$ cat config.mk
export PLATFORM = ihp-sg13g2
export DESIGN_NAME = seq_adder_n
export DESIGN_NICKNAME = d
export VERILOG_FILES = /design/src/rtl/seq_adder_n.sv
export SDC_FILE = /design/constraint.sdc
export NUM_CORES = 1
export LEC_CHECK = 0
export BUFFER_PORTS_ARGS = -buffer_cell sg13g2_buf_2
export CORE_MARGIN = 18
export CORE_UTILIZATION = 45
export DETAILED_ROUTE_END_ITERATION = 6
export PLACE_DENSITY = 0.82
export SLEW_MARGIN = 20
export SYNTH_ARGS = -nofsm -noshare
export SYNTH_HDL_FRONTEND = slang
export SYNTH_SLANG_ARGS = --single-unit
$ cat constraint.sdc
create_clock -name clk -period 1.1 [get_ports clk]
set_input_delay 0.055 -clock clk [delete_from_list [all_inputs] [get_ports clk]]
set_output_delay 0.055 -clock clk [all_outputs]
set_load 0.03 [all_outputs]
$ cat src/rtl/seq_adder_n.sv
// ============================================================================
// Module   : seq_adder_n
// Brief    : Digit-serial adder/subtractor, DIGIT bits per clock, with carry
//            out and signed overflow flags.
// Revision : 1.0 - initial release
// ============================================================================
`default_nettype none

module seq_adder_n #(
    parameter int WIDTH = 16,
    parameter int DIGIT = 4
) (
    input  logic             clk,
    input  logic             rst,
    input  logic             start,
    input  logic [WIDTH-1:0] A,
    input  logic [WIDTH-1:0] B,
    input  logic             cin,
    input  logic             sub,
    output logic [WIDTH-1:0] S,
    output logic             cout,
    output logic             ovf,
    output logic             busy,
    output logic             done
);

    localparam int c_n  = WIDTH / DIGIT;
    localparam int c_cw = (c_n > 1) ? $clog2(c_n) : 1;
    localparam logic [c_cw-1:0] c_last = c_cw'(c_n - 1);

    typedef enum logic [1:0] {
        ST_IDLE = 2'd0,
        ST_RUN  = 2'd1,
        ST_DONE = 2'd2
    } state_t;

    state_t           r_state;
    logic [WIDTH-1:0] r_a_acc;
    logic [WIDTH-1:0] r_b;
    logic             r_carry;
    logic             r_a_msb;
    logic             r_b_msb;
    logic [c_cw-1:0]  r_cnt;
    logic [WIDTH-1:0] r_s;
    logic             r_cout;
    logic             r_ovf;
    logic             r_busy;
    logic             r_done;

    logic [WIDTH-1:0] w_b_eff;
    logic [DIGIT:0]   w_dsum;
    logic [WIDTH-1:0] w_a_acc_nxt;
    logic [WIDTH-1:0] w_b_nxt;

    assign w_b_eff = sub ? ~B : B;
    assign w_dsum  = {1'b0, r_a_acc[DIGIT-1:0]} + {1'b0, r_b[DIGIT-1:0]}
                   + {{DIGIT{1'b0}}, r_carry};

    // Operand A drains out of the low digit while sum digits enter at the top,
    // so after N steps the same register holds the complete sum in place.
    generate
        if (c_n == 1) begin : g_single
            assign w_a_acc_nxt = w_dsum[DIGIT-1:0];
            assign w_b_nxt     = r_b;
        end else begin : g_multi
            assign w_a_acc_nxt = {w_dsum[DIGIT-1:0], r_a_acc[WIDTH-1:DIGIT]};
            assign w_b_nxt     = {{DIGIT{1'b0}}, r_b[WIDTH-1:DIGIT]};
        end
    endgenerate

    always_ff @(posedge clk) begin
        if (rst) begin
            r_state <= ST_IDLE;
            r_a_acc <= '0;
            r_b     <= '0;
            r_carry <= 1'b0;
            r_a_msb <= 1'b0;
            r_b_msb <= 1'b0;
            r_cnt   <= '0;
            r_s     <= '0;
            r_cout  <= 1'b0;
            r_ovf   <= 1'b0;
            r_busy  <= 1'b0;
            r_done  <= 1'b0;
        end else begin
            case (r_state)
                ST_IDLE, ST_DONE: begin
                    r_done <= 1'b0;
                    if (start) begin
                        r_a_acc <= A;
                        r_b     <= w_b_eff;
                        r_a_msb <= A[WIDTH-1];
                        r_b_msb <= w_b_eff[WIDTH-1];
                        r_carry <= sub ? 1'b1 : cin;
                        r_cnt   <= '0;
                        r_busy  <= 1'b1;
                        r_state <= ST_RUN;
                    end else begin
                        r_state <= ST_IDLE;
                    end
                end
                ST_RUN: begin
                    r_a_acc <= w_a_acc_nxt;
                    r_b     <= w_b_nxt;
                    r_carry <= w_dsum[DIGIT];
                    if (r_cnt == c_last) begin
                        r_cnt   <= '0;
                        r_s     <= w_a_acc_nxt;
                        r_cout  <= w_dsum[DIGIT];
                        r_ovf   <= (r_a_msb == r_b_msb) &&
                                   (w_a_acc_nxt[WIDTH-1] != r_a_msb);
                        r_busy  <= 1'b0;
                        r_done  <= 1'b1;
                        r_state <= ST_DONE;
                    end else begin
                        r_cnt <= r_cnt + 1'b1;
                    end
                end
                default: begin
                    r_busy  <= 1'b0;
                    r_done  <= 1'b0;
                    r_state <= ST_IDLE;
                end
            endcase
        end
    end

    assign S    = r_s;
    assign cout = r_cout;
    assign ovf  = r_ovf;
    assign busy = r_busy;
    assign done = r_done;

endmodule

`default_nettype wire

Word-level counts from Yosys, hierarchy flattened

Index checks and enable logic that the tools add are counted.

Flip-flop bits (word level): 59
Output and inout bits: 20
Input bits: 37
Word-level logic and storage cells: 50

Equal/unequal tests: 7
Mux-type cells: 17
Reductions and logical operators: 9
$add $sub $neg: 3
Bitwise logic cells: 2

Operator list:

| operator            | number |
|---|---|
| $pmux 16 s2         | 2 |
| $mux 16             | 3 |
| $not 16->16         | 1 |
| $pmux 2 s2          | 2 |
| $reduce_and 2->1    | 4 |
| $mux 2              | 3 |
| $add 4x4->5         | 1 |
| $add 5x1->5         | 1 |
| $mux 1              | 5 |
| $eq 2x2->1 const B  | 2 |
| $ne 2x2->1 const B  | 2 |
| $pmux 1 s2          | 2 |
| $reduce_or 2->1     | 2 |
| $add 2x1->2 const B | 1 |
| $eq 2x1->1 const B  | 1 |
| $logic_not 2->1     | 1 |
| $reduce_bool 2->1   | 1 |
| $eq 1x1->1          | 1 |
| $logic_and 1x1->1   | 1 |
| $ne 1x1->1          | 1 |
| $not 1->1           | 1 |

Depth between registers and ports, before layout

Gate-level depths: netlist of the first run.

Depth in word-level cells: 4
Depth in mapped cells: 6
Depth with buffers taken out: 6

Least setup slack after synthesis of the first run

No wires, ideal clock.

Path type: register -> register
Start point: register r_b[1]
End point: register r_ovf (netlist: ovf)
Arrival: 1.014 ns
Cell stages (with the launch flop): 7
Setup slack: -0.036 ns
Buffers on the path: 0
Cells stage by stage: dfrbpq_1 -> or2_1 -> nand3_1 -> a221oi_1 -> xnor2_1 -> mux2_1 -> a21oi_2

Cells in the longest elaborated chain, start to end: 4

RTL lines:

| item                   | RTL line | source |
|---|---|---|
| from (decl)            | 39       | `logic [WIDTH-1:0] r_b;` |
| from (signal assigned) | 91       | `r_b <= w_b_eff;` |
| from (signal assigned) | 104      | `r_b <= w_b_nxt;` |
| $add 4x4->5            | 56       | `assign w_dsum = {1'b0, r_a_acc[DIGIT-1:0]} + {1'b0, r_b[DIGIT-1:0]}` |
| $add 5x1->5            | 57       | `+ {{DIGIT{1'b0}}, r_carry};` |
| $ne 1x1->1             | 111      | `(w_a_acc_nxt[WIDTH-1] != r_a_msb);` |
| $logic_and 1x1->1      | 110      | `r_ovf <= (r_a_msb == r_b_msb) &&` |
| to (signal assigned)   | 110      |  |
| to (decl)              | 46       | `logic r_ovf;` |

No other way between the ends.
A chain may end at the register's enable or synchronous reset.

Worst setup path in the final report of the first run

Start point: register r_carry
End point: register r_s[15] (netlist: S[15])

Cells in the longest elaborated chain, start to end: 1

RTL lines:

| item                   | RTL line | source |
|---|---|---|
| from (decl)            | 40       | `logic r_carry;` |
| from (signal assigned) | 94       | `r_carry <= sub ? 1'b1 : cin;` |
| from (signal assigned) | 105      | `r_carry <= w_dsum[DIGIT];` |
| $add 5x1->5            | 57       |  |
| to (signal assigned)   | 108      | `r_s <= w_a_acc_nxt;` |
| to (decl)              | 44       | `logic [WIDTH-1:0] r_s;` |

No other way between the ends.

==> implementation parameters, run 1 <==
Parameter                              Value

Route
  DR WL/cell    about 23 um
  Starting DRC count in detailed routing    around 260
  Count of vias placed by the detailed router    2,698
  Iteration count of the initial detailed-routing pass    6
  Sum of routed wire length over all layers    about 11,000 um
  Antenna viol nets, final    0
  Drc violations    0
  Via/cell ratio    5.35

Synthesis
  Main combinational cell family by area after synthesis    compound AO/OA/AOI/OAI gates
  Basic-gate share of the synthesized area counting and, or, nand and nor cells    14.5%
  Per-instance average area after synthesis    between 15 and 20 um^2
  Share of the synthesized netlist area taken by xor and xnor gates    between 7 and 8%
  Post-Syn Area    0.00512 mm^2
  Number of unique standard cell types used by synthesis    26
  Area fraction in compound gates after synthesis    18.2%
  Syn Inst Count    300
  Sequential-to-total area share from yosys stat    56.5%
  Register bit total from synthesis    slightly below 60
  Mux cell area share after synthesis    less than 1%
  Number of warnings reported in the yosys synthesis log    1

Global routing
  Largest net degree at the start of global routing    17
  Antenna violations before repair    0
  Global-route wire length before repair    17,900 um
  Grt total ovfl    0
  Via count of the first global-routing pass    approximately 2,700
  Total track usage    roughly 8%

STA
  Setup violations, final    4
  Fin worst setup slack    -0.109 ns
  Setup repair after global routing missed its margin    yes
  Final critical-path required period    1.21 ns
  Part of the cycle the worst path needs    110%
  Worst slew margin    between 90% and 100%
  Fmax    between 800 and 900 MHz
  Number of max-fanout violations in the final report    1
  Number of pins exceeding their max-slew limit in the final report    0
  Worst-case clock skew    0.00452 ns
  Final hold violations    0
  Transition time at the pin with the least slew margin    around 0.24 ns

Power
  Sum of internal, switching and leakage power    5.46 mW
  Worst-case vdd ir drop    a little over 5 mV
  Standby leakage power    273 nW
  Power density cells    748 mW/mm^2

Status
  Failing checks    fanout limit, setup timing
  Outcome    finished with violations

Place
  Post-Place Cell Area    roughly 0.0063 mm^2
  Half-perimeter wire length after detailed placement    8330 um
  Weighted congestion at the end of routability-driven global placement    0.483
  Count of input and output buffers    56

Worst setup path
  CP max FO    3
  Worst path arrival time    1.41 ns
  Required @ worst endpoint    1.30 ns
  Startpoint Class    flip-flop
  Critical path start-end classification    flip-flop to flip-flop
  Endpoint kind of the worst setup timing path    flip-flop

Floorplanning
  Initial Util    47.3%
  Floorplan die area    0.0203 mm^2
  Total core area    0.0108 mm^2
  Die width    143 um
  Total number of tap cells    0
  Num ports    57
  Die Height    between 100 and 150 um
  Site Rows    27

Finish
  Cell area after layout    0.00730 mm^2
  Share of cells above drive strength 1    20.4%
  Final antenna diode count    0
  Growth of design area from synthesis to finish    42.6%
  Total Nets Final    528

Min path
  Min-Delay Path Class    input pin to flip-flop

Clock tree
  Maximum count of clock buffers along a single path    2
  Number of levels in the clock H-tree    4
  Num CTS Buffers    17
  Clock-pin slew of the registers on the worst-case setup and hold paths    0.03 ns
  Clock net sink count    a little under 60
  Clock latency on the worst-skew pair    0.33 ns
  Clock root buffer master    sg13g2_buf_4
  TritonCTS clock tree    done

Job
  # Max-Cap Violations    0
## cell usage in the layout (no fill, tap or decap), drive strengths merged
cell,count
xnor2,7
dfrbpq,59
nand3,1
a21o,2
nand2b,3
tiehi,59
a221oi,1
o21ai,3
nand2,70
a22oi,32
and2,1
mux2,1
or2,6
dlygate4sd3,27
buf,135
inv,7
nand3b,1
nor3,2
xor2,18
nor2b,1
a21oi,56
nor2,12
## sequential cells by signal, indices dropped and copies added, names as in the netlist
name,flops
r_state,2
done,1
r_b,16
cout,1
r_a_msb,1
r_a_acc,16
ovf,1
r_carry,1
r_cnt,2
busy,1
r_b_msb,1
S,16
## worst max-delay path, cell delays in order (launching register included)
cell and delay, ns:
sg13g2_dfrbpq_2 0.19, sg13g2_a21o_2 0.12, sg13g2_nand3_1 0.08, sg13g2_a221oi_1 0.24, sg13g2_xnor2_1 0.18, sg13g2_buf_2 0.14
sg13g2_nand2_2 0.06, sg13g2_a21oi_2 0.07
## final timing paths
path / startpoint / endpoint / slack (ns) / cells after the start
worst max-delay path: r_carry$_SDFFE_PP0P_ / S[15]$_SDFFE_PP0P_ / -0.11 / 7
worst min register to register: done$_SDFFE_PP0P_ / done$_SDFFE_PP0P_ / 0.29 / 2
worst max register to register: r_carry$_SDFFE_PP0P_ / S[15]$_SDFFE_PP0P_ / -0.11 / 7
worst min-delay path: B[0] / r_b[0]$_SDFFE_PP0P_ / 0.02 / 4
## routing by layer
layer	track usage [%]	routed length, um	vias up
Metal1	-	-	1414
Metal2	22.7	6460	1198
Metal3	11.3	4510	86
Metal4	0	436	0
Metal5	0	0	-
## layout make-up
class,count,area [um^2]
Sequential cell,59,2900
Clock inverter,5,27.2
Timing Repair Buffer,135,1380
Clock buffer,27,464
Fill cell,507,3530
Tie cell,59,428
Multi-Input combinational cell,217,2080
Inverter,2,10.9
## power by group
part | internal [mW] | switching (mW)
Sequential | 3.04 | 0.0506
Combinational | 0.242 | 0.265
Clock | 1.21 | 0.660
Total | 4.49 | 0.975
## logic make-up (layout without fill, tap and decap cells)
family / count (synthesis) / count (layout)
xor gates and xnor gates: 25 / 25
buffers and inverters: 23 / 169
AOI/OAI and AO/OA: 94 / 94
DFF: 59 / 59
muxes: 1 / 1
and+or+nand+nor: 97 / 97
other: 1 / 59
## synthesized netlist by cell type
library cell     number  area (um^2)
sg13g2_nand2_1       70          508
sg13g2_dfrbpq_1      59         2890
sg13g2_a21oi_1       55          499
sg13g2_a22oi_1       32          347
sg13g2_buf_1         20          145
sg13g2_xor2_1        18          261
sg13g2_nor2_1        11         79.8
sg13g2_xnor2_1        7          102
sg13g2_or2_1          4         36.3
sg13g2_nand2b_1       3         27.2
sg13g2_o21ai_1        3         27.2
sg13g2_inv_1          2         10.9
sg13g2_nor3_1         2         18.1
sg13g2_or2_2          2         21.8
sg13g2_a21o_1         1         12.7
sg13g2_a21o_2         1         14.5
sg13g2_a21oi_2        1         14.5
sg13g2_a221oi_1       1         14.5
sg13g2_and2_1         1         9.07
sg13g2_buf_2          1         9.07
sg13g2_mux2_1         1         18.1
sg13g2_nand3_1        1         9.07
sg13g2_nand3b_1       1         12.7
sg13g2_nor2_2         1         10.9
sg13g2_nor2b_1        1         9.07
sg13g2_tiehi          1         7.26
## metrics by stage
step                      worst slack, ns  utilization [%]  setup TNS, ns  instances  hold WS (ns)
final                              -0.109             67.4         -0.358        504        0.0155
after global routing               -0.167             67.4         -0.633        504        0.0187
after CTS                         -0.0963             67.2         -0.391        505       0.00169
after detailed placement          -0.0564             58.2         -0.138        442         0.247
after global placement            -0.0161             58.1        -0.0161        441         0.246
after floorplan                   -0.0224                -        -0.0224        358         0.161
## what timing repair did
action,in CTS,in global routing
pin swaps,8,2
gates resized for setup,4,9
endpoints found under the hold margin,28,0
endpoints found under the setup margin,4,27
cloned,0,0
setup buffers,4,3
hold buffers,27,0
Note: power is estimated with default switching activity, not from simulation.
==> inputs of run 2 (changes only) <==
- ABC_CLOCK_PERIOD_IN_PS: not set -> 1100
- SKIP_LAST_GASP: not set -> 1
==> run 2 against run 1 <==
The flow still finishes with violations (fanout limit, setup timing). Global-route usage unchanged. Clock-buffer cell count unchanged. Sequential cell count unchanged. Critical path type unchanged.
==> implementation parameters, run 2 (synthesis results as in run 1) <==
Parameter                              Value

STA
  Worst slew margin    90.6%
  Final hold violations    0
  Number of pins exceeding their max-slew limit in the final report    0
  Setup repair after global routing missed its margin    yes
  Fin worst setup slack    -0.109 ns
  Transition time at the pin with the least slew margin    0.236 ns
  Final critical-path required period    1.21 ns
  Setup violations, final    4
  Fmax    ~830 MHz
  Worst-case clock skew    0.00450 ns
  Number of max-fanout violations in the final report    1
  Final total negative setup slack    -0.361 ns
  Part of the cycle the worst path needs    110%

Clock tree
  Clock root buffer master    sg13g2_buf_4
  Number of levels in the clock H-tree    4
  Clock net sink count    59
  Clock latency on the worst-skew pair    between 0.3 and 0.4 ns
  Num CTS Buffers    17
  TritonCTS clock tree    done
  Clock-pin slew of the registers on the worst-case setup and hold paths    0.03 ns
  Maximum count of clock buffers along a single path    2

Route
  Iteration count of the initial detailed-routing pass    4
  Via/cell ratio    ~5.4
  Wire length the detailed router placed on Metal2    6550 um
  DR WL/cell    22.7 um
  Length of routed Metal3 wiring    4480 um
  Sum of routed wire length over all layers    ~11,000 um
  Starting DRC count in detailed routing    235
  Metal4 WL post-DR    391 um
  Drc violations    0
  Top routing layer in use    Metal5
  Count of vias placed by the detailed router    2,697
  Antenna viol nets, final    0

Finish
  Total Nets Final    528
  Share of cells above drive strength 1    20.4%
  Number of standard cells in the layout, taps in and fillers out    504
  Growth of design area from synthesis to finish    42.6%
  Most used cells in the layout excluding fill and tap cells    sg13g2_nand2_1 (67), sg13g2_buf_2 (66), sg13g2_tiehi (59)
  Final antenna diode count    0
  Most common library cell in the layout ignoring fill and taps    sg13g2_nand2_1

Floorplanning
  Total core area    0.0108 mm^2
  Floorplan die area    0.0203 mm^2
  Site Rows    27
  Num ports    57
  Total number of tap cells    0
  Initial Util    47.3%
  Die Height    143 um
  Die width    roughly 140 um

Place
  Count of input and output buffers    56
  Weighted congestion at the end of routability-driven global placement    0.483
  Cell count after placement    442
  Half-perimeter wire length after detailed placement    roughly 8300 um

Power
  Sum of internal, switching and leakage power    5.46 mW
  Power density cells    749 mW/mm^2
  Standby leakage power    ~270 nW
  Worst-case vdd ir drop    5.16 mV

Job
  # Max-Cap Violations    0

Status
  Outcome    finished with violations
  Failing checks    fanout limit, setup timing

Global routing
  Via count of the first global-routing pass    2,713
  Largest net degree at the start of global routing    17
  Global-route wire length before repair    17,900 um
  Grt total ovfl    0
  Total track usage    8.16%
  Antenna violations before repair    0

Worst setup path
  Worst path arrival time    1.41 ns
  Startpoint Class    flip-flop
  Worst flop-to-flop path startpoint    r_carry$_SDFFE_PP0P_
  Critical path start-end classification    flip-flop to flip-flop
  CP max FO    3
  Required @ worst endpoint    around 1.3 ns
  Endpoint kind of the worst setup timing path    flip-flop
  Worst setup path startpoint    r_carry$_SDFFE_PP0P_

Min path
  Min-Delay Path Class    input pin to flip-flop
  Startpoint of the lowest-slack hold path    B[0]
run 2: cell counts in the layout (fill, tap and decap cells not counted):
No cell type changed its count.
run 2: repair_timing:
item,4_1_cts,5_1_grt
setup endpoints to repair,4,27
hold buffers,27,0
pin swaps,4,3
endpoints found under the hold margin,28,0
gates resized for setup,3,10
setup buffers,4,3
run 2: report_power, final:
group / switching, mW / internal (mW) / total, mW
clock network: 0.659 / 1.21 / 1.87
logic: 0.265 / 0.242 / 0.507
registers: 0.0506 / 3.04 / 3.09
total: 0.975 / 4.49 / 5.46
run 2: routing by layer:
| layer | GRT usage, % | vias up |
|---|---|---|
| Metal4 | 0 | 2 |
| Metal5 | 0 | - |
| Metal1 | - | 1416 |
| Metal2 | 22.7 | 1193 |
| Metal3 | 11.3 | 86 |
run 2: worst paths after layout:
check	endpoint	slack, ns	depth (start not counted)
setup reg to reg	S[15]$_SDFFE_PP0P_	-0.11	7
hold reg to reg	done$_SDFFE_PP0P_	0.29	2
setup / recovery	S[15]$_SDFFE_PP0P_	-0.11	7
hold / removal	r_b[0]$_SDFFE_PP0P_	0.02	4
run 2: through the flow:
step	hold slack (ns)	utilization, %	setup WS [ns]	cell area (um^2)
floorplan	0.161	-	-0.0224	5540
global placement	0.246	58.1	-0.0161	6290
CTS	0.00169	67.2	-0.0963	7270
global route	0.0187	67.4	-0.167	7300
detailed placement	0.247	58.2	-0.0564	6300
finish	0.0184	67.4	-0.109	7300
run 2: critical path: stages, from the launching register on:
cell and delay (ns):
sg13g2_dfrbpq_2 0.19, sg13g2_a21o_2 0.12, sg13g2_nand3_1 0.09, sg13g2_a221oi_1 0.23, sg13g2_xnor2_1 0.18, sg13g2_buf_2 0.14, sg13g2_nand2_2 0.06, sg13g2_a21oi_2 0.07
run 2: area by class of cell:
cell class / instances / area (um^2)
tie cells: 59 / 428
fillers: 507 / 3530
repair buffers: 135 / 1380
inverters: 2 / 10.9
clock buffers: 27 / 464
clock inverters: 5 / 27.2
multi-input cells: 217 / 2080
flip-flops and latches: 59 / 2900
==> inputs of run 3 (changes only) <==
--- a/config.mk
+++ b/config.mk
@@ -9,3 +9,2 @@
 export BUFFER_PORTS_ARGS = -buffer_cell sg13g2_buf_2
-export CORE_MARGIN = 18
 export CORE_UTILIZATION = 45
--- a/constraint.sdc
+++ b/constraint.sdc
@@ -3,2 +3,2 @@
 set_output_delay 0.055 -clock clk [all_outputs]
-set_load 0.03 [all_outputs]
+set_load 0.01 [all_outputs]
==> run 3 against run 2 <==
Die area fell by 1.4%. Via count rose by 0.93%. Highest routed layer is now Metal4. Final cell count rose by 0.60%. Sequential cell count did not move. The run still ends with fanout limit, setup timing unresolved. Global-route usage fell by 0.083 points. Hold slack got worse by 0.015 ns. Cell area rose by 0.40%. Largest power group unchanged.
==> implementation parameters, run 3 (synthesis results as in run 1) <==
Parameter                              Value

Status
  Outcome    finished with violations
  Failing checks    fanout limit, setup timing

Global routing
  Via count of the first global-routing pass    2,702
  Grt total ovfl    0
  Antenna violations before repair    0
  Largest net degree at the start of global routing    17
  Global-route wire length before repair    about 18,000 um
  Total track usage    8.08%

Worst setup path
  Bufs and invs on worst path    0
  Worst path arrival time    1.37 ns
  Critical path start-end classification    flip-flop to flip-flop
  Critical path cell sequence    a21o_2, nand3_1, a221oi_1, xnor2_1, mux2_1, a21oi_2
  Endpoint kind of the worst setup timing path    flip-flop
  Worst path max stage delay    0.23 ns
  Top Family by Delay on Critical Path    compound AO/OA/AOI/OAI gates
  Count of cells along the worst register-to-register path    6
  Required @ worst endpoint    1.31 ns
  Startpoint Class    flip-flop
  Depth of the critical timing path with buffers and inverters included    6
  Slowest stage cell, crit path    sg13g2_a221oi_1
  CP max FO    3

Floorplanning
  Site Rows    27
  Total number of tap cells    0
  Num ports    57
  Floorplan die area    0.0201 mm^2
  Total core area    0.0108 mm^2
  Initial Util    approximately 47%
  Die width    142 um
  Die Height    roughly 140 um

STA
  Final critical-path required period    1.15 ns
  Part of the cycle the worst path needs    105%
  Final total negative setup slack    -0.137 ns
  Final hold violations    0
  Worst slew margin    91.6%
  Fin worst setup slack    -0.0521 ns
  Setup violations, final    4
  Fmax    868 MHz
  Number of max-fanout violations in the final report    1
  Setup repair after global routing missed its margin    yes
  Worst-case clock skew    ~0.011 ns
  Transition time at the pin with the least slew margin    0.210 ns
  Min Hold Slack    0.00348 ns
  Number of pins exceeding their max-slew limit in the final report    0

Job
  # Max-Cap Violations    0

Clock tree
  TritonCTS clock tree    done
  Clock root buffer master    sg13g2_buf_4
  Number of levels in the clock H-tree    4
  Clock net sink count    59
  Clock latency on the worst-skew pair    0.34 ns
  Num CTS Buffers    17
  Maximum count of clock buffers along a single path    2
  Clock-pin slew of the registers on the worst-case setup and hold paths    0.03 ns

Power
  Power density cells    745 mW/mm^2
  Standby leakage power    271 nW
  Worst-case vdd ir drop    6.02 mV
  Sum of internal, switching and leakage power    5.46 mW

Finish
  Most used cells in the layout excluding fill and tap cells    sg13g2_buf_2 (71), sg13g2_nand2_1 (68), sg13g2_tiehi (59)
  Final antenna diode count    0
  Most common library cell in the layout ignoring fill and taps    sg13g2_buf_2
  Number of standard cells in the layout, taps in and fillers out    507
  Growth of design area from synthesis to finish    43.2%
  Share of cells above drive strength 1    21.1%
  Cell area after layout    0.00733 mm^2
  Total Nets Final    ~530
  Final Core Density    67.7%

Route
  Starting DRC count in detailed routing    between 150 and 200
  Iteration count of the initial detailed-routing pass    4
  DR WL/cell    22.8 um
  Antenna viol nets, final    0
  Drc violations    0
  Sum of routed wire length over all layers    11,500 um
  Via/cell ratio    5.37
  Count of vias placed by the detailed router    2,722

Min path
  Number of instances on the worst hold path    4
  Min-Delay Path Class    input pin to flip-flop

Place
  Half-perimeter wire length after detailed placement    8260 um
  Count of input and output buffers    56
  Weighted congestion at the end of routability-driven global placement    0.480
  Post-Place Setup Slack    -0.0767 ns
  Post-Place Cell Area    0.00629 mm^2
  Cell count after placement    442
==> run 3: timing repair <==
item                                   in CTS  in global routing
setup endpoints to repair                   4                 29
hold buffers                               28                  0
setup buffers                               1                  4
endpoints found under the hold margin      29                  0
pin swaps                                   5                  1
gates resized for setup                     3                 13
==> run 3: path summary, 6_finish.rpt <==
check                             from                  end  slack, ns
setup / recovery  r_carry$_SDFFE_PP0P_     ovf$_SDFFE_PP0P_      -0.05
hold / removal                    B[2]  r_b[2]$_SDFFE_PP0P_      0.003
setup reg to reg  r_carry$_SDFFE_PP0P_     ovf$_SDFFE_PP0P_      -0.05
hold reg to reg      done$_SDFFE_PP0P_    done$_SDFFE_PP0P_       0.29
==> run 3: final cells by class <==
| cell class | count | area [um^2] |
|---|---|---|
| Inverter | 2 | 10.9 |
| Timing Repair Buffer | 138 | 1420 |
| Multi-Input combinational cell | 217 | 2080 |
| Tie cell | 59 | 428 |
| Clock inverter | 5 | 27.2 |
| Sequential cell | 59 | 2900 |
| Fill cell | 505 | 3500 |
| Clock buffer | 27 | 464 |
==> run 3: power breakdown <==
group	internal (mW)	switching [mW]
clock	1.21	0.660
sequential	3.04	0.0502
combinational	0.244	0.258
total	4.49	0.968
==> run 3: routing by layer <==
metal | global-route usage, % | wire length [um] | vias up
Metal5 | 0 | 0 | -
Metal4 | 0.163 | 504 | 0
Metal3 | 11.2 | 4440 | 90
Metal2 | 22.4 | 6590 | 1211
Metal1 | - | - | 1421
==> run 3: worst register-to-register path, delay by kind of cell (launching register included) <==
kind / cells / stage delay, ns
xor gates and xnor gates: 1 / 0.16
AOI/OAI and AO/OA: 3 / 0.40
DFF: 1 / 0.19
and+or+nand+nor: 1 / 0.09
muxes: 1 / 0.20
